--- config.mk ---
export PLATFORM = ihp-sg13g2
export DESIGN_NAME = mailbox_fifo_flat
export DESIGN_NICKNAME = d
export VERILOG_FILES = /design/src/rtl/mailbox_fifo_pkg.sv /design/src/rtl/mailbox_fifo_if.sv /design/src/rtl/mailbox_fifo_ram.sv /design/src/rtl/mailbox_fifo.sv /design/src/flat_wrapper.sv
export SDC_FILE = /design/constraint.sdc
export NUM_CORES = 1
export LEC_CHECK = 0
export BUFFER_PORTS_ARGS = -buffer_cell sg13g2_buf_2
export CELL_PAD_IN_SITES_DETAIL_PLACEMENT = 0
export CELL_PAD_IN_SITES_GLOBAL_PLACEMENT = 1
export CORE_UTILIZATION = 45
export CTS_CLUSTER_DIAMETER = 150
export DETAILED_ROUTE_END_ITERATION = 8
export HOLD_SLACK_MARGIN = 0.06
export PLACE_DENSITY = 0.81
export SKIP_LAST_GASP = 1
export SYNTH_ARGS = -nofsm -noshare
export SYNTH_HDL_FRONTEND = slang
export SYNTH_HIERARCHICAL = 1
export SYNTH_SLANG_ARGS = --single-unit
--- constraint.sdc ---
create_clock -name clk1 -period 1.15 [get_ports clk1]
set_input_delay 0.0575 -clock clk1 [delete_from_list [all_inputs] [get_ports clk1]]
set_output_delay 0.0575 -clock clk1 [all_outputs]
set_load 0.05 [all_outputs]
--- src/rtl/mailbox_fifo_pkg.sv ---
// Shared types and helpers for the producer/consumer mailbox.
// The wrapping increment avoids power-of-two masking so any DEPTH >= 2 works.
package mailbox_pkg;

  typedef enum logic {FILL, DRAIN} mbx_state_e;

  function automatic int ptr_inc(input int ptr, input int depth);
    return (ptr == depth - 1) ? 0 : ptr + 1;
  endfunction

endpackage

--- src/rtl/mailbox_fifo_if.sv ---
// Valid/ready word stream; the mailbox is the slave on the producer side
// and the master on the consumer side.
interface mailbox_fifo_if #(
  parameter int DATA_W = 4
);

  logic              valid;
  logic [DATA_W-1:0] data;
  logic              ready;

  modport master (output valid, output data, input ready);
  modport slave  (input valid, input data, output ready);

endinterface

--- src/rtl/mailbox_fifo_ram.sv ---
// Mailbox storage: one synchronous write port and one asynchronous read port.
// The contents are deliberately not reset.
module mailbox_ram #(
  parameter  int DATA_W = 4,
  parameter  int DEPTH  = 10,
  localparam int ADDR_W = $clog2(DEPTH)
) (
  input  logic              clk1,
  input  logic              we,
  input  logic [ADDR_W-1:0] waddr,
  input  logic [DATA_W-1:0] wdata,
  input  logic [ADDR_W-1:0] raddr,
  output logic [DATA_W-1:0] rdata
);

  logic [DATA_W-1:0] mem [DEPTH];

  always_ff @(posedge clk1) begin
    if (we) begin
      mem[waddr] <= wdata;
    end
  end

  assign rdata = mem[raddr];

endmodule

--- src/rtl/mailbox_fifo.sv ---
// Parametrised mailbox between a producer and a consumer on one clock, with an
// optional batch-release FSM, sticky overflow, flush and fill level.
module mailbox_fifo
  import mailbox_pkg::*;
#(
  parameter  int DATA_W      = 4,
  parameter  int DEPTH       = 10,
  parameter  int BATCH_MODE  = 1,
  parameter  int BATCH_LEVEL = 10,
  localparam int LVL_W       = $clog2(DEPTH + 1)
) (
  input  logic             clk1,
  input  logic             rst_n,
  input  logic             flush,
  mailbox_fifo_if.slave    prod,
  mailbox_fifo_if.master   cons,
  output logic [LVL_W-1:0] level,
  output logic             overflow,
  output logic             batch_done
);

  localparam int PTR_W = $clog2(DEPTH);

  logic [PTR_W-1:0] wr_ptr;
  logic [PTR_W-1:0] rd_ptr;
  logic [LVL_W-1:0] level_nxt;
  mbx_state_e       state;
  mbx_state_e       state_nxt;
  logic             batch_done_nxt;
  logic             full;
  logic             empty;
  logic             push;
  logic             pop;
  logic             clear;

  // Readiness depends on the registered level only, so a pop never frees room same-cycle.
  assign full       = (level == LVL_W'(DEPTH));
  assign empty      = (level == '0);
  assign clear      = !rst_n || flush;
  assign prod.ready = !full;
  assign cons.valid = (BATCH_MODE == 0) ? !empty : ((state == DRAIN) && !empty);
  assign push       = prod.valid && prod.ready;
  assign pop        = cons.valid && cons.ready;

  mailbox_ram #(
    .DATA_W (DATA_W),
    .DEPTH  (DEPTH)
  ) u_ram (
    .clk1  (clk1),
    .we    (push && !clear),
    .waddr (wr_ptr),
    .wdata (prod.data),
    .raddr (rd_ptr),
    .rdata (cons.data)
  );

  always_comb begin
    level_nxt = level;
    if (push && !pop) begin
      level_nxt = level + LVL_W'(1);
    end else if (pop && !push) begin
      level_nxt = level - LVL_W'(1);
    end
  end

  always_comb begin
    state_nxt      = state;
    batch_done_nxt = 1'b0;
    if (BATCH_MODE == 0) begin
      state_nxt = FILL;
    end else begin
      case (state)
        FILL: begin
          if (level_nxt >= LVL_W'(BATCH_LEVEL)) begin
            state_nxt = DRAIN;
          end
        end
        DRAIN: begin
          if (level_nxt == '0) begin
            state_nxt      = FILL;
            batch_done_nxt = 1'b1;
          end
        end
        default: state_nxt = FILL;
      endcase
    end
  end

  // Reset takes priority over flush, and both discard any same-cycle push or pop.
  always_ff @(posedge clk1) begin
    if (clear) begin
      wr_ptr     <= '0;
      rd_ptr     <= '0;
      level      <= '0;
      overflow   <= 1'b0;
      state      <= FILL;
      batch_done <= 1'b0;
    end else begin
      if (push) begin
        wr_ptr <= PTR_W'(ptr_inc(32'(wr_ptr), DEPTH));
      end
      if (pop) begin
        rd_ptr <= PTR_W'(ptr_inc(32'(rd_ptr), DEPTH));
      end
      if (prod.valid && !prod.ready) begin
        overflow <= 1'b1;
      end
      level      <= level_nxt;
      state      <= state_nxt;
      batch_done <= batch_done_nxt;
    end
  end

endmodule
--- src/flat_wrapper.sv ---
// flat-port wrapper written by rule: the top's interface ports become plain ports
module mailbox_fifo_flat import mailbox_pkg::*;
#(
  parameter  int DATA_W      = 4,
  parameter  int DEPTH       = 10,
  parameter  int BATCH_MODE  = 1,
  parameter  int BATCH_LEVEL = 10,
  localparam int LVL_W       = $clog2(DEPTH + 1)
)
  (clk1, rst_n, flush, level, overflow, batch_done, prod_valid, prod_data, prod_ready, cons_valid, cons_data, cons_ready);
  mailbox_fifo_if #(.DATA_W(DATA_W)) prod_i ();
  mailbox_fifo_if #(.DATA_W(DATA_W)) cons_i ();
  input  logic clk1;
  input  logic rst_n;
  input  logic flush;
  output logic [LVL_W-1:0] level;
  output logic overflow;
  output logic batch_done;
  input wire logic [$bits(prod_i.valid)-1:0] prod_valid;
  input wire logic [$bits(prod_i.data)-1:0] prod_data;
  output wire logic [$bits(prod_i.ready)-1:0] prod_ready;
  output wire logic [$bits(cons_i.valid)-1:0] cons_valid;
  output wire logic [$bits(cons_i.data)-1:0] cons_data;
  input wire logic [$bits(cons_i.ready)-1:0] cons_ready;
  assign prod_i.valid = prod_valid;
  assign prod_i.data = prod_data;
  assign prod_ready = prod_i.ready;
  assign cons_valid = cons_i.valid;
  assign cons_data = cons_i.data;
  assign cons_i.ready = cons_ready;
  mailbox_fifo #(.DATA_W(DATA_W), .DEPTH(DEPTH), .BATCH_MODE(BATCH_MODE), .BATCH_LEVEL(BATCH_LEVEL)) u_core (.clk1(clk1), .rst_n(rst_n), .flush(flush), .prod(prod_i), .cons(cons_i), .level(level), .overflow(overflow), .batch_done(batch_done));
endmodule
--- ihp-sg13g2_excerpts/config.mk ---
# Excerpt of ihp-sg13g2/config.mk
# A value set with ?= is a default, which the design's own settings replace.
export DONT_USE_CELLS += \
sg13g2_lgcp_1 \
sg13g2_sighold \
sg13g2_slgcp_1 \
sg13g2_dfrbp_2
export CORE_MARGIN ?= 17.5
export PLACE_DENSITY ?= 0.65
export MIN_ROUTING_LAYER    ?= Metal2
export MAX_ROUTING_LAYER    ?= Metal5
--- ihp-sg13g2_excerpts/tech.lef ---
# Excerpt of ihp-sg13g2/lef/sg13g2_tech.lef
LAYER Metal2
  TYPE ROUTING ;
  DIRECTION VERTICAL ;
  PITCH 0.48 ;
  WIDTH 0.20 ;
END Metal2
LAYER Metal3
  TYPE ROUTING ;
  DIRECTION HORIZONTAL ;
  PITCH 0.42 ;
  WIDTH 0.20 ;
END Metal3
LAYER Metal4
  TYPE ROUTING ;
  DIRECTION VERTICAL ;
  PITCH 0.48 ;
  WIDTH 0.20 ;
END Metal4
LAYER Metal5
  TYPE ROUTING ;
  DIRECTION HORIZONTAL ;
  PITCH 0.42 ;
  WIDTH 0.20 ;
END Metal5
# Excerpt of ihp-sg13g2/lef/sg13g2_stdcell.lef
SITE CoreSite
  CLASS CORE ;
  SIZE 0.48 BY 3.78 ;
END CoreSite
--- ihp-sg13g2_excerpts/setRC.tcl ---
# Excerpt of ihp-sg13g2/setRC.tcl
# Resistance in kohm and capacitance in pF, per um of wire. Final timing uses extracted values instead.
set_layer_rc -layer Metal2 -resistance 2.53519E-03 -capacitance 1.69121E-04
set_layer_rc -layer Metal3 -resistance 1.54329E-03 -capacitance 1.82832E-04
set_layer_rc -layer Metal4 -resistance 6.31424E-04 -capacitance 1.66454E-04
set_layer_rc -layer Metal5 -resistance 6.84051E-04 -capacitance 8.57431E-05
set_wire_rc -signal -resistance 2.07259E-03 -capacitance 1.73072E-04
set_wire_rc -clock -resistance 2.48603E-03 -capacitance 1.44812E-04
--- ihp-sg13g2_excerpts/cells.lib ---
/* An excerpt, not the whole library; the values are those that the flow read. Cells: for some kinds
   of gate, the type with the most total area after synthesis (run 1). It also covers part of the
   worst setup path after synthesis (run 1). Some of that path's arcs have their delay table, with
   only the index points near the path's slews and loads. Where several tables fit an arc's edges,
   the slowest sets its delay; tables that set no delay on this path are left out. Everything else
   is left out. */
/* ihp-sg13g2/lib/sg13g2_stdcell_typ_1p20V_25C.lib */
library (sg13g2_stdcell_typ_1p20V_25C) {
  delay_model : table_lookup;
  capacitive_load_unit (1,pf);
  leakage_power_unit : "1pW";
  time_unit : "1ns";
  voltage_unit : "1V";
  nom_temperature : 25;
  nom_voltage : 1.2;
  operating_conditions (sg13g2_stdcell_typ_1p20V_25C) {
    process : 1;
    temperature : 25;
    voltage : 1.2;
  }
  lu_table_template (TIMING_DELAY_7x7ds1) {
    variable_1 : input_net_transition;
    variable_2 : total_output_net_capacitance;
  }
  cell (sg13g2_buf_16) {
    area : 45.36;
    cell_leakage_power : 1385.39;
    pin (X) {
      direction : "output";
      function : "A";
    }
    pin (A) {
      direction : "input";
      capacitance : 0.0170499;
      rise_capacitance : 0.0173358;
      fall_capacitance : 0.016764;
    }
  }
  cell (sg13g2_buf_8) {
    area : 23.5872;
    pin (X) {
      direction : "output";
      function : "A";
      timing () {
        related_pin : "A";
        timing_sense : positive_unate;
        timing_type : combinational;
        cell_rise (TIMING_DELAY_7x7ds1) {
          index_1 ("0.174, 0.3294");
          index_2 ("0.001, 0.1872");
          values ( \
            "0.118276, 0.194256", \
            "0.153844, 0.234287" \
          );
        }
      }
    }
    pin (A) {
      direction : "input";
      capacitance : 0.00856578;
      rise_capacitance : 0.00870885;
      fall_capacitance : 0.00842272;
    }
  }
  cell (sg13g2_dfrbpq_1) {
    area : 48.9888;
    cell_leakage_power : 510.516;
    pin (Q) {
      direction : "output";
      function : "IQ";
      timing () {
        related_pin : "CLK";
        timing_sense : non_unate;
        timing_type : rising_edge;
        cell_rise (TIMING_DELAY_7x7ds1) {
          index_1 ("0.0186, 0.0966");
          index_2 ("0.0234, 0.039, 0.0648, 0.108");
          values ( \
            "0.221556, 0.264872, 0.336742, 0.456284", \
            "0.259702, 0.303134, 0.374646, 0.494267" \
          );
        }
      }
    }
    pin (CLK) {
      direction : "input";
      capacitance : 0.00276968;
      rise_capacitance : 0.00296935;
      fall_capacitance : 0.00253673;
    }
    pin (D) {
      direction : "input";
      capacitance : 0.00141962;
      rise_capacitance : 0.00140953;
      fall_capacitance : 0.00142972;
    }
    pin (RESET_B) {
      direction : "input";
      capacitance : 0.00508666;
      rise_capacitance : 0.00509659;
      fall_capacitance : 0.00507838;
    }
    ff (IQ,IQN) {
      clear : "RESET_B'";
      clocked_on : "CLK";
      next_state : "D";
    }
  }
  cell (sg13g2_mux2_1) {
    area : 18.144;
    cell_leakage_power : 246.339;
    pin (X) {
      direction : "output";
      function : "(!S*A0)+(S*A1)";
      timing () {
        related_pin : "S";
        timing_sense : negative_unate;
        timing_type : combinational;
        when : "(A0 * !A1)";
        cell_fall (TIMING_DELAY_7x7ds1) {
          index_1 ("0.174, 0.3294");
          index_2 ("0.001, 0.0234, 0.039");
          values ( \
            "0.193266, 0.259153, 0.295551", \
            "0.223782, 0.289763, 0.326061" \
          );
        }
      }
    }
    pin (A0) {
      direction : "input";
      capacitance : 0.00278055;
      rise_capacitance : 0.00282301;
      fall_capacitance : 0.00273808;
    }
    pin (A1) {
      direction : "input";
      capacitance : 0.00288461;
      rise_capacitance : 0.0029269;
      fall_capacitance : 0.00284232;
    }
    pin (S) {
      direction : "input";
      capacitance : 0.00505031;
      rise_capacitance : 0.00509659;
      fall_capacitance : 0.00500403;
    }
  }
  cell (sg13g2_nand2b_1) {
    area : 9.072;
    pin (Y) {
      direction : "output";
      function : "!(!A_N*B)";
      timing () {
        related_pin : "A_N";
        timing_sense : positive_unate;
        timing_type : combinational;
        cell_rise (TIMING_DELAY_7x7ds1) {
          index_1 ("0.0186, 0.0966");
          index_2 ("0.001, 0.0234, 0.039");
          values ( \
            "0.0520899, 0.117563, 0.161084", \
            "0.0854411, 0.151485, 0.195193" \
          );
        }
      }
    }
    pin (A_N) {
      direction : "input";
      capacitance : 0.00224218;
      rise_capacitance : 0.0022721;
      fall_capacitance : 0.00221226;
    }
    pin (B) {
      direction : "input";
      capacitance : 0.00302537;
      rise_capacitance : 0.00314371;
      fall_capacitance : 0.00290704;
    }
  }
  cell (sg13g2_nor4_2) {
    area : 21.7728;
    pin (Y) {
      direction : "output";
      function : "!(A+B+C+D)";
      timing () {
        related_pin : "D";
        timing_sense : negative_unate;
        timing_type : combinational;
        cell_rise (TIMING_DELAY_7x7ds1) {
          index_1 ("0.0186, 0.0966, 0.174");
          index_2 ("0.001, 0.0468");
          values ( \
            "0.0622659, 0.339914", \
            "0.0865372, 0.365531", \
            "0.10441, 0.392836" \
          );
        }
      }
    }
    pin (A) {
      direction : "input";
      capacitance : 0.00575888;
      rise_capacitance : 0.00569235;
      fall_capacitance : 0.0058254;
    }
    pin (B) {
      direction : "input";
      capacitance : 0.00571716;
      rise_capacitance : 0.00569981;
      fall_capacitance : 0.0057345;
    }
    pin (C) {
      direction : "input";
      capacitance : 0.00567206;
      rise_capacitance : 0.00570015;
      fall_capacitance : 0.00564397;
    }
    pin (D) {
      direction : "input";
      capacitance : 0.00553397;
      rise_capacitance : 0.00571868;
      fall_capacitance : 0.00534926;
    }
  }
  cell (sg13g2_o21ai_1) {
    area : 9.072;
    pin (Y) {
      direction : "output";
      function : "!((A1+A2)*B1)";
      timing () {
        related_pin : "A1";
        timing_sense : negative_unate;
        timing_type : combinational;
        cell_fall (TIMING_DELAY_7x7ds1) {
          index_1 ("0.0186, 0.0966");
          index_2 ("0.001, 0.0234");
          values ( \
            "0.0463427, 0.141384", \
            "0.0732122, 0.176555" \
          );
        }
      }
    }
    pin (A1) {
      direction : "input";
      capacitance : 0.00337155;
      rise_capacitance : 0.00346418;
      fall_capacitance : 0.00327892;
    }
    pin (A2) {
      direction : "input";
      capacitance : 0.0033406;
      rise_capacitance : 0.00352754;
      fall_capacitance : 0.00315366;
    }
    pin (B1) {
      direction : "input";
      capacitance : 0.00320963;
      rise_capacitance : 0.00329962;
      fall_capacitance : 0.00311964;
    }
  }
}
# == Cells and area after synthesis (run 1), for the excerpt's cell types ==
# synth_cells_by_type
lib_cell,n,area_um2
dfrbpq_1,55,2694.4
mux2_1,62,1124.9
buf_16,3,136.1
buf_8,5,117.9
nand2b_1,8,72.6
nor4_2,3,65.3
o21ai_1,6,54.4
types not in the excerpt (25),108,1195.6
all cells,250,5461.3

# == Cell delays on the worst setup path before layout (run 1) ==
# OpenSTA, ideal clock, no wires.
# synth_launch
path_type,reg-to-reg
launch_clock_arrival_ns,0.0000
# synth_arcs
lib_cell,arc,edge_in_out,in_slew_ns,load_cap_pF,cell_delay_ns,t_out_ns
dfrbpq_1,CLK->Q,rise->rise,0.0000,0.0587,0.3107,0.3107
buf_8,A->X,rise->rise,0.2446,0.0346,0.1485,0.4592
nand2b_1,A_N->Y,rise->rise,0.0406,0.0096,0.0865,0.5458
o21ai_1,A1->Y,rise->fall,0.0551,0.0079,0.0894,0.6352
nor2_1,B->Y,fall->rise,0.0685,0.0121,0.1196,0.7548
nand2b_1,B->Y,rise->fall,0.1227,0.0165,0.1438,0.8985
nor4_2,D->Y,fall->rise,0.1147,0.0204,0.2097,1.1083
mux2_1,S->X,rise->fall,0.2364,0.0014,0.2068,1.3150
# synth_path_end
arrival_time_ns,1.3150
required_ns,1.0277
setup_slack_ns,-0.2873

==> results of run 1 <==
layout make-up:
type | count | area, sq um
fill | 641 | 5080
tie | 55 | 399
sequential | 55 | 2700
clock buffer | 15 | 174
multi-input combinational | 170 | 2430
clock inverter | 1 | 5.44
timing repair buffer | 67 | 740
inverter | 10 | 54.4
final timing paths:
check                                      from                               end  slack (ns)  cells after the start
hold reg to reg    u_core/overflow$_SDFFE_PP0P_      u_core/overflow$_SDFFE_PP0P_        0.30                      2
setup / recovery  u_core/rd_ptr[2]$_SDFFE_PP0P_                      cons_data[1]       -0.09                      5
hold / removal                            flush     u_core/rd_ptr[1]$_SDFFE_PP0P_        0.09                      3
setup reg to reg     u_core/level[2]$_SDFF_PP0_  u_core/u_ram/mem[8][3]$_DFFE_PP_       -0.02                      7
critical path: cells and delay by family (launching register included):
kind / cells / cell delay (ns)
multiplexers: 3 / 0.52
buffers and inverters: 2 / 0.21
flip-flops: 1 / 0.23
flip-flops by register name (all words and copies together), names as in the netlist:
| name | count |
|---|---|
| u_core/level | 4 |
| u_core/overflow | 1 |
| u_core/rd_ptr | 4 |
| u_core/u_ram/mem | 40 |
| u_core/batch_done | 1 |
| u_core/wr_ptr | 4 |
| u_core/state | 1 |
stage by stage:
stage | worst slack (ns) | power, W | TNS, ns | cell area, sq um
finish | -0.0940 | 0.00383 | -0.455 | 6500
floorplan | -0.191 | 0.00298 | -3.95 | 5870
CTS | -0.124 | 0.00385 | -0.703 | 6460
global route | -0.181 | 0.00396 | -2.96 | 6500
global placement | -0.0276 | 0.00305 | -0.108 | 6090
detailed placement | -0.0719 | 0.00306 | -0.336 | 6090
report_power, final:
part           internal (W)  switching, W
registers           0.00267     0.0000236
logic              0.000183      0.000173
clock network      0.000350      0.000424
placed cells by master (no fill, tap or decap), drive strengths merged:
cell type / count
xor2: 1
nand3b: 1
mux2: 68
nand3: 7
a21oi: 10
or4: 1
and2: 4
nand2b: 8
a221oi: 1
a21o: 1
nor3: 9
nor2b: 5
nor4: 6
nand2: 9
o21ai: 6
nor2: 18
tiehi: 55
buf: 77
a22oi: 2
mux4: 4
dlygate4sd3: 5
nand4: 4
xnor2: 5
inv: 11
dfrbpq: 55
cell families (layout without fill, tap and decap cells):
group | after synthesis | in the layout | share of synthesized area, %
buffers and inverters | 23 | 93 | 6.31
AND/OR/NAND/NOR | 72 | 72 | 13.2
AO/OA/AOI/OAI | 20 | 20 | 3.75
flip-flops | 55 | 55 | 49.3
XOR/XNOR | 6 | 6 | 1.59
other | 2 | 55 | 0.266
multiplexers | 72 | 72 | 25.6
metal layers:
layer / global-route usage, % / routed length [um] / vias up
Metal1: - / - / 1118
Metal2: 14.0 / 4590 / 881
Metal3: 9.28 / 3830 / 12
Metal4: 0.152 / 66 / 0
Metal5: 0 / 0 / -
repair_timing:
item	in CTS	in global routing
endpoints found under the hold margin	10	0
hold buffers	5	0
setup buffers	6	4
pin swaps	6	6
resized for setup	8	5
setup endpoints to repair	35	51
==> impl_summary.txt, run 1 <==
----------------------------------------------------
[Floorplanning]
  Full die area ... 21100 sq um
  # Taps ... 0
  Initial core utilization ... 47.1%
  Die boundary height ... 145 um
  Number of core rows ... 28
  Horizontal die dimension ... 145 um
  Area of the placeable core ... 11600 sq um
  Number of placed I/O pins ... 21

[Worst setup path]
  Largest fanout on the critical path ... 8
  Category of the critical setup timing path ... flip-flop to primary output
  Arrival @ worst endpoint ... 1.19 ns
  Maximum cell stage delay along the critical path ... 0.23 ns
  Crit path required time ... 1.09 ns
  Max stage delay cell, worst path ... dfrbpq_2
  Sort of element at the start of the critical path ... flip-flop
  Type of destination of the critical path ... primary output
  Cells along the critical path ... buf_8 > mux2_2 > mux4_1 > mux2_1 > buf_8
  Most frequent CP cell ... buf_8

[Drt]
  Total number of vias ... 2011
  Iteration count of the initial detailed-routing pass ... 4
  Number of design rule violations left after detail routing ... 0
  Routed len/inst ... 22.7 um
  Antenna viol nets, final ... 0
  Count of routing violations after the opening detailed-route iteration ... 65
  DR vias/cell ... 5.39
  Final wirelength ... 8480 um

[Final layout]
  Antenna diode instance count ... 0
  Number of nets in the final layout ... 377
  Synth-to-Final Area Change ... 19.1%
  Final std cells w/o fill ... 373
  Final Core Density ... 56.2%
  Share of layout cells above drive strength 1 ... 19.8%

[Logic synthesis]
  Sequential-to-total area share from yosys stat ... 49.3%
  Avg Cell Area, Syn ... 21.8 sq um
  Synthesis-stage register bit count ... 55
  Count of yosys warnings during synthesis ... 5
  Distinct cell type count after synthesis ... 32
  Synth Cell Area ... 5460 sq um
  Ys flop type ... dfrbpq_1
  Number of standard cells after synthesis ... 250
  Top cell type by total area after synthesis ... dfrbpq_1
  Cell with the most instances after synthesis ... mux2_1
  Top post-synthesis cells by count ... mux2_1, dfrbpq_1, nor2_1, inv_1
  Share of the synthesized area in the top cell type ... 49.3%
  Area contributors post-synth ... dfrbpq_1, mux2_1, mux4_1, buf_16, nor2_1

[Clocking]
  TritonCTS Buffers ... 9
  Clock tree buffer depth ... 2
  TritonCTS clock tree ... done
  Root Buffer ... buf_4
  Clock insertion delay at the later pin of the skew report ... 0.23 ns
  H-tree levels ... 3
  Clock-pin slew on the worst setup and hold paths ... 0.05 ns
  Clock Sinks ... 55

[Timing]
  Rel. slew slack ... 89.7%
  Clock tree skew after final layout ... 0.00400 ns
  Maximum clock frequency ... 804 MHz
  Unrepaired setup endpoints after global routing ... true
  Number of failing hold endpoints at the final stage ... 0
  Min setup slack post-route ... -0.0940 ns
  Final period util ... 108%
  Number of max-fanout violations in the final report ... 0
  Setup-failing EPs final ... 12
  Period minus WS final ... 1.24 ns
  Pin slew with the least headroom to its limit ... 0.259 ns
  Smallest hold slack ... 0.0913 ns
  Final slew viol count ... 0

[Run status]
  Failing checks ... negative setup slack
  Result of the run ... finished, violations left

[Power and ir drop]
  P_leak ... 350 nW
  Peak supply drop ... 4.91 mV
  Pwr dens ... 588 nW/um^2

[Global route]
  Total GRT Usage ... 5.72%
  Antenna violations before repair ... 0
  Pin count of the biggest net entering global routing ... 9
  First-pass GRT wire length ... 13900 um
  Total overflow reported by the global router ... 0
  Number of global-route vias before repair ... 2227

[Worst hold path]
  Worst min-delay path category ... input pin to flip-flop

[Run]
  Number of violations of the max-capacitance limit ... 0

[Place]
  Detailed-placement wirelength estimate ... 6340 um
  Number of buffer cells added on primary ports ... 20
  Cell total after placement ... 342
  Gpl congestion ... 0.452

----------------------------------------------------
Power figures use the tool's default switching activity.
==> run 2: changes to the inputs <==
--- a/config.mk
+++ b/config.mk
@@ -5,14 +5,14 @@
 export SDC_FILE = /design/constraint.sdc
 export NUM_CORES = 1
 export LEC_CHECK = 0
-export BUFFER_PORTS_ARGS = -buffer_cell sg13g2_buf_2
 export CELL_PAD_IN_SITES_DETAIL_PLACEMENT = 0
 export CELL_PAD_IN_SITES_GLOBAL_PLACEMENT = 1
-export CORE_UTILIZATION = 45
+export CORE_UTILIZATION = 34
 export CTS_CLUSTER_DIAMETER = 150
 export DETAILED_ROUTE_END_ITERATION = 8
+export DONT_BUFFER_PORTS = 1
 export HOLD_SLACK_MARGIN = 0.06
-export PLACE_DENSITY = 0.81
+export PLACE_DENSITY = 0.62
 export SKIP_LAST_GASP = 1
 export SYNTH_ARGS = -nofsm -noshare
 export SYNTH_HDL_FRONTEND = slang
==> run 2 against run 1 <==
The flow still finishes with violations (negative setup slack). Flip-flop and latch count is the same. Core utilization shrank 14 points. Sequential power is essentially flat. Sequential share of layout area shrank 0.47 points. Clock skew shrank 0.0014 ns. Critical path depth is the same. Clock power grew 0.9%. Cell count shrank 0.27%. Via count grew 1.7%. Clock-buffer cell count is the same. First-iteration DRC count grew 12%.
==> impl_summary.txt, run 2 (synthesized netlist as in run 1, its figures left out) <==
----------------------------------------------------
[Power and ir drop]
  Sum of internal, switching and leakage power ... 0.00386 W
  Peak supply drop ... 5.80 mV
  Pwr dens ... 586 nW/um^2
  P_leak ... 606 nW

[Timing]
  TNS Setup ... -1.07 ns
  Period minus WS final ... 1.26 ns
  Number of max-fanout violations in the final report ... 0
  Unrepaired setup endpoints after global routing ... true
  Setup-failing EPs final ... 27
  Clock tree skew after final layout ... 0.00258 ns
  Rel. slew slack ... 89.5%
  Final period util ... 109%
  Pin slew with the least headroom to its limit ... 0.264 ns
  Final slew viol count ... 0
  Number of failing hold endpoints at the final stage ... 0
  Maximum clock frequency ... 795 MHz
  Min setup slack post-route ... -0.108 ns

[Drt]
  Number of design rule violations left after detail routing ... 0
  Iteration count of the initial detailed-routing pass ... 4
  Final wirelength ... 9020 um
  Total number of vias ... 2046
  Antenna viol nets, final ... 0
  Count of routing violations after the opening detailed-route iteration ... 73
  DR vias/cell ... 5.50
  Routed len/inst ... 24.3 um

[Final layout]
  Synth-to-Final Area Change ... 20.5%
  Flip-flop count of the largest register after layout ... 40
  Share of layout cells above drive strength 1 ... 17.2%
  Number of nets in the final layout ... 376
  Register bank with the most flops ... u_core/u_ram/mem
  Antenna diode instance count ... 0
  Final non-filler cell area ... 6580 sq um
  Leading cell type in the layout, fill and taps excluded ... mux2_1
  Commonest cells after routing, fill and taps aside ... mux2_1, tiehi, dfrbpq_1

[Run]
  Number of violations of the max-capacitance limit ... 0

[Global route]
  Total overflow reported by the global router ... 0
  Total GRT Usage ... 4.85%
  Number of global-route vias before repair ... 2171
  Pin count of the biggest net entering global routing ... 11
  First-pass GRT wire length ... 14000 um
  Antenna violations before repair ... 0

[Worst setup path]
  FF-to-FF setup slack ... -0.06 ns
  Start of the worst register-to-register path ... u_core/level[2]$_SDFF_PP0_
  Worst reg2reg endpoint ... u_core/u_ram/mem[2][2]$_DFFE_PP_
  Type of destination of the critical path ... primary output
  Max stage delay cell, worst path ... dfrbpq_2
  Category of the critical setup timing path ... flip-flop to primary output
  Cells along the critical path ... buf_1 > mux2_2 > mux4_1 > mux2_1 > buf_8
  Sort of element at the start of the critical path ... flip-flop
  Reg2reg path depth ... 8
  Largest fanout on the critical path ... 5
  Maximum cell stage delay along the critical path ... 0.23 ns
  Arrival @ worst endpoint ... 1.20 ns
  Crit path required time ... 1.09 ns

[Floorplanning]
  Full die area ... 26200 sq um
  Number of placed I/O pins ... 21
  Number of core rows ... 33
  Initial core utilization ... 34.7%
  # Taps ... 0
  Die boundary height ... 162 um
  Horizontal die dimension ... 162 um
  Area of the placeable core ... 15700 sq um

[Clocking]
  H-tree levels ... 3
  Clock insertion delay at the later pin of the skew report ... 0.24 ns
  Clock-pin slew on the worst setup and hold paths ... 0.05 ns
  Root Buffer ... buf_4
  TritonCTS Buffers ... 9
  Clock Sinks ... 55
  Clock tree buffer depth ... 2
  TritonCTS clock tree ... done

[Place]
  Number of buffer cells added on primary ports ... 0
  Gpl congestion ... 0.447
  Instance area at placement ... 6060 sq um
  Detailed-placement wirelength estimate ... 6530 um

[Worst hold path]
  Number of cells on the worst hold path ... 4
  Hold endpoint ... u_core/rd_ptr[2]$_SDFFE_PP0P_
  Start point of the worst min-delay path ... cons_ready
  Worst min-delay path category ... input pin to flip-flop

[Run status]
  Failing checks ... negative setup slack
  Result of the run ... finished, violations left

----------------------------------------------------
==> run 2: changes by cell type in the layout (fill, tap and decap cells not counted), sizes merged <==
| cell | delta |
|---|---|
| dlygate4sd3 | +3 |
| buf | -4 |
==> run 2: how the worst max path moves through the flow <==
stage,start,to,slack [ns],cells after the start
2_1_floorplan,u_core/level[2]$_SDFF_PP0_,u_core/u_ram/mem[0][0]$_DFFE_PP_,-0.19,7
3_3_place_gp,u_core/level[2]$_SDFF_PP0_,u_core/u_ram/mem[4][0]$_DFFE_PP_,-0.003,7
3_5_place_dp,u_core/level[2]$_SDFF_PP0_,u_core/u_ram/mem[4][0]$_DFFE_PP_,-0.02,7
4_1_cts,u_core/rd_ptr[2]$_SDFFE_PP0P_,cons_data[2],-0.13,5
5_1_grt,u_core/rd_ptr[2]$_SDFFE_PP0P_,cons_data[2],-0.19,5
6_report,u_core/rd_ptr[2]$_SDFFE_PP0P_,cons_data[0],-0.11,5
==> run 2: per-stage QoR <==
step | util, % | hold WS (ns) | cells | setup WS, ns
floorplan | - | 0.208 | 303 | -0.191
global placement | 38.5 | 0.188 | 334 | -0.00280
detailed placement | 38.5 | 0.193 | 334 | -0.0239
CTS | 41.0 | 0.0667 | 363 | -0.135
global route | 41.8 | 0.0709 | 372 | -0.191
finish | 41.8 | 0.0767 | 372 | -0.108
==> run 2: what timing repair did <==
item	in CTS	in global routing
gates resized for setup	8	6
pin swaps	3	9
hold buffers	8	0
hold endpoints to repair	48	0
endpoints found under the setup margin	20	46
setup buffers	5	5
==> run 2: per-layer routing <==
| metal | GRT usage, % | share of wire [%] | vias up | wire, um |
|---|---|---|---|---|
| Metal1 | - | - | 1121 | - |
| Metal2 | 11.8 | 53 | 915 | 4780 |
| Metal3 | 8.04 | 47 | 10 | 4210 |
| Metal4 | 0 | 0.34 | 0 | 31 |
| Metal5 | 0 | 0 | - | 0 |
==> run 2: layout make-up <==
cell class                      instances  area, sq um
Clock buffer                           15          174
Clock inverter                          1         5.44
Fill cell                             970         9170
Inverter                               10         54.4
Multi-Input combinational cell        170         2430
Sequential cell                        55         2700
Tie cell                               55          399
Timing Repair Buffer                   66          816
==> run 2: power breakdown <==
| part | total, W | internal (W) | switching, W |
|---|---|---|---|
| logic | 0.000376 | 0.000201 | 0.000174 |
| registers | 0.00270 | 0.00267 | 0.0000255 |
| clock network | 0.000782 | 0.000350 | 0.000432 |
| total | 0.00386 | 0.00322 | 0.000632 |
==> run 2: worst max-delay path, delay by kind of cell (launching register included) <==
family,cells,cell delay (ns)
multiplexers,3,0.52
buffers and inverters,2,0.21
flip-flops,1,0.23
==> run 3: changes to the inputs <==
--- a/config.mk
+++ b/config.mk
@@ -7,12 +7,12 @@
 export LEC_CHECK = 0
 export CELL_PAD_IN_SITES_DETAIL_PLACEMENT = 0
 export CELL_PAD_IN_SITES_GLOBAL_PLACEMENT = 1
-export CORE_UTILIZATION = 34
+export CORE_UTILIZATION = 47
 export CTS_CLUSTER_DIAMETER = 150
 export DETAILED_ROUTE_END_ITERATION = 8
 export DONT_BUFFER_PORTS = 1
 export HOLD_SLACK_MARGIN = 0.06
-export PLACE_DENSITY = 0.62
+export PLACE_DENSITY = 0.81
 export SKIP_LAST_GASP = 1
 export SYNTH_ARGS = -nofsm -noshare
 export SYNTH_HDL_FRONTEND = slang
==> run 3 against run 2 <==
The run still ends with negative setup slack unresolved. Clock power barely moved. Cell count rose by 0.54%. Sequential share of layout area barely moved. Largest power group unchanged.
==> impl_summary.txt, run 3 (synthesized netlist as in run 1, its figures left out) <==
----------------------------------------------------
[Run status]
  Result of the run ... finished, violations left
  Failing checks ... negative setup slack

[Place]
  Gpl congestion ... 0.448
  Instance area at placement ... 6100 sq um
  Number of buffer cells added on primary ports ... 0
  Cell total after placement ... 337
  Detailed-placement wirelength estimate ... 6140 um

[Worst setup path]
  Max stage delay cell, worst path ... dfrbpq_2
  Worst reg2reg endpoint ... u_core/u_ram/mem[5][1]$_DFFE_PP_
  Most frequent CP cell ... buf_8
  Cells along the critical path ... buf_8 > mux2_2 > mux4_1 > mux2_1 > buf_8
  Type of destination of the critical path ... primary output
  CP delay by family, top ... multiplexers
  Reg2reg path depth ... 7
  Arrival @ worst endpoint ... 1.19 ns
  Crit path required time ... 1.09 ns
  Sort of element at the start of the critical path ... flip-flop
  Number of buffer and inverter stages on the critical path ... 2
  Category of the critical setup timing path ... flip-flop to primary output
  Start of the worst register-to-register path ... u_core/level[2]$_SDFF_PP0_
  FF-to-FF setup slack ... -0.02 ns
  Largest fanout on the critical path ... 8
  Maximum cell stage delay along the critical path ... 0.23 ns

[Power and ir drop]
  P_leak ... 338 nW
  Fraction of power spent switching nets ... 16.3%
  Int Power ... 0.00322 W
  Peak supply drop ... 5.31 mV
  Clock power share ... 20.2%
  Combinational power share ... 9.8%
  Sequential fraction of design power ... 70.0%
  Switching power of the nets ... 0.000628 W
  Pwr dens ... 585 nW/um^2

[Drt]
  DR vias/cell ... 5.45
  Routed len/inst ... 22.3 um
  Antenna viol nets, final ... 0
  Iteration count of the initial detailed-routing pass ... 4
  Final wirelength ... 8330 um
  Number of design rule violations left after detail routing ... 0
  Count of routing violations after the opening detailed-route iteration ... 69
  Total routed wire length on the Metal2 layer ... 4240 um
  Wire length on Metal4 ... 62 um
  Metal3 Routed Length ... 4030 um
  Total number of vias ... 2039

[Clocking]
  H-tree levels ... 3
  Clock-pin slew on the worst setup and hold paths ... 0.05 ns
  Clock tree buffer depth ... 2
  Clock Sinks ... 55
  TritonCTS Buffers ... 9
  Root Buffer ... buf_4
  Clock insertion delay at the later pin of the skew report ... 0.24 ns
  TritonCTS clock tree ... done

[Global route]
  Total GRT Usage ... 5.81%
  Total overflow reported by the global router ... 0
  Number of global-route vias before repair ... 2194
  Antenna violations before repair ... 0
  Pin count of the biggest net entering global routing ... 11
  First-pass GRT wire length ... 13200 um

[Floorplanning]
  Number of placed I/O pins ... 21
  Die boundary height ... 143 um
  Initial core utilization ... 48.0%
  Number of core rows ... 28
  # Taps ... 0
  Full die area ... 20400 sq um
  Area of the placeable core ... 11400 sq um
  Horizontal die dimension ... 143 um

[Final layout]
  Share of layout cells above drive strength 1 ... 17.9%
  Leading cell type in the layout, fill and taps excluded ... mux2_1
  Final std cells w/o fill ... 374
  Number of inserted filler cells in the final layout ... 603
  Register bank with the most flops ... u_core/u_ram/mem
  Synth-to-Final Area Change ... 20.6%
  Antenna diode instance count ... 0
  Final non-filler cell area ... 6590 sq um
  Commonest cells after routing, fill and taps aside ... mux2_1, tiehi, dfrbpq_1
  Flip-flop count of the largest register after layout ... 40
  Number of nets in the final layout ... 378

[Timing]
  Number of failing hold endpoints at the final stage ... 0
  Maximum clock frequency ... 804 MHz
  Number of max-fanout violations in the final report ... 0
  Pin slew with the least headroom to its limit ... 0.258 ns
  Setup-failing EPs final ... 13
  Unrepaired setup endpoints after global routing ... true
  Clock tree skew after final layout ... 0.00407 ns
  Final slew viol count ... 0
  Period minus WS final ... 1.24 ns
  Min setup slack post-route ... -0.0939 ns
  Rel. slew slack ... 89.7%
  Final period util ... 108%

[Run]
  Number of violations of the max-capacitance limit ... 0

[Worst hold path]
  Number of cells on the worst hold path ... 3
  Worst min-delay path category ... input pin to flip-flop
  Hold endpoint ... u_core/level[3]$_SDFF_PP0_
  Start point of the worst min-delay path ... prod_valid

----------------------------------------------------
## run 3: worst max path at each step
stage / from / endpoint / slack (ns) / cells after the start
3_3_place_gp: u_core/level[0]$_SDFF_PP0_ / u_core/u_ram/mem[0][2]$_DFFE_PP_ / 0.02 / 7
3_5_place_dp: u_core/level[0]$_SDFF_PP0_ / u_core/u_ram/mem[0][0]$_DFFE_PP_ / -0.002 / 7
4_1_cts: u_core/rd_ptr[2]$_SDFFE_PP0P_ / cons_data[2] / -0.10 / 5
2_1_floorplan: u_core/level[2]$_SDFF_PP0_ / u_core/u_ram/mem[0][0]$_DFFE_PP_ / -0.19 / 7
6_report: u_core/rd_ptr[2]$_SDFFE_PP0P_ / cons_data[2] / -0.09 / 5
5_1_grt: u_core/rd_ptr[2]$_SDFFE_PP0P_ / cons_data[2] / -0.17 / 5
## run 3: tightest hold or removal path: stages
cell     delay (ns)
nand4_1        0.04
or4_1          0.08
nand3_1        0.09
## run 3: cell type report
class / count / area, sq um / area share [%]
clock buffers: 15 / 174 / 2.64
clock inverters: 1 / 5.44 / 0.0826
inverters: 10 / 54.4 / 0.826
multi-input cells: 170 / 2430 / 36.9
flip-flops and latches: 55 / 2710 / 41.1
tie cells: 55 / 399 / 6.06
repair buffers: 68 / 818 / 12.4
## run 3: layer usage
metal	track usage [%]	share of wire, %	vias up
Metal2	13.2	51	906
Metal5	0	0	-
Metal3	10.4	48	18
Metal1	-	-	1115
Metal4	0	0.74	0
## run 3: through the flow
stage               setup WS [ns]  setup TNS (ns)  hold WS, ns  power, W  utilization (%)
CTS                        -0.105          -0.448       0.0630   0.00386             56.6
global placement           0.0173               0        0.186   0.00307             53.6
detailed placement       -0.00243        -0.00829        0.190   0.00307             53.6
global route               -0.167           -2.55       0.0911   0.00397             57.9
floorplan                  -0.191           -3.95        0.208   0.00298                -
finish                    -0.0939          -0.408       0.0862   0.00385             57.9
## run 3: power groups by stage
stage               sequential [W]  combinational (W)  clock, W
finish                     0.00270           0.000376  0.000779
global route               0.00270           0.000408  0.000858
CTS                        0.00270           0.000365  0.000795
detailed placement         0.00274           0.000335         0
global placement           0.00274           0.000333         0
floorplan                  0.00274           0.000247         0
## run 3: timing repair
action / 4_1_cts / 5_1_grt
resized for setup: 5 / 10
setup buffers: 3 / 6
endpoints found under the setup margin: 10 / 48
pin swaps: 3 / 3
hold buffers: 7 / 1
endpoints found under the hold margin: 48 / 1
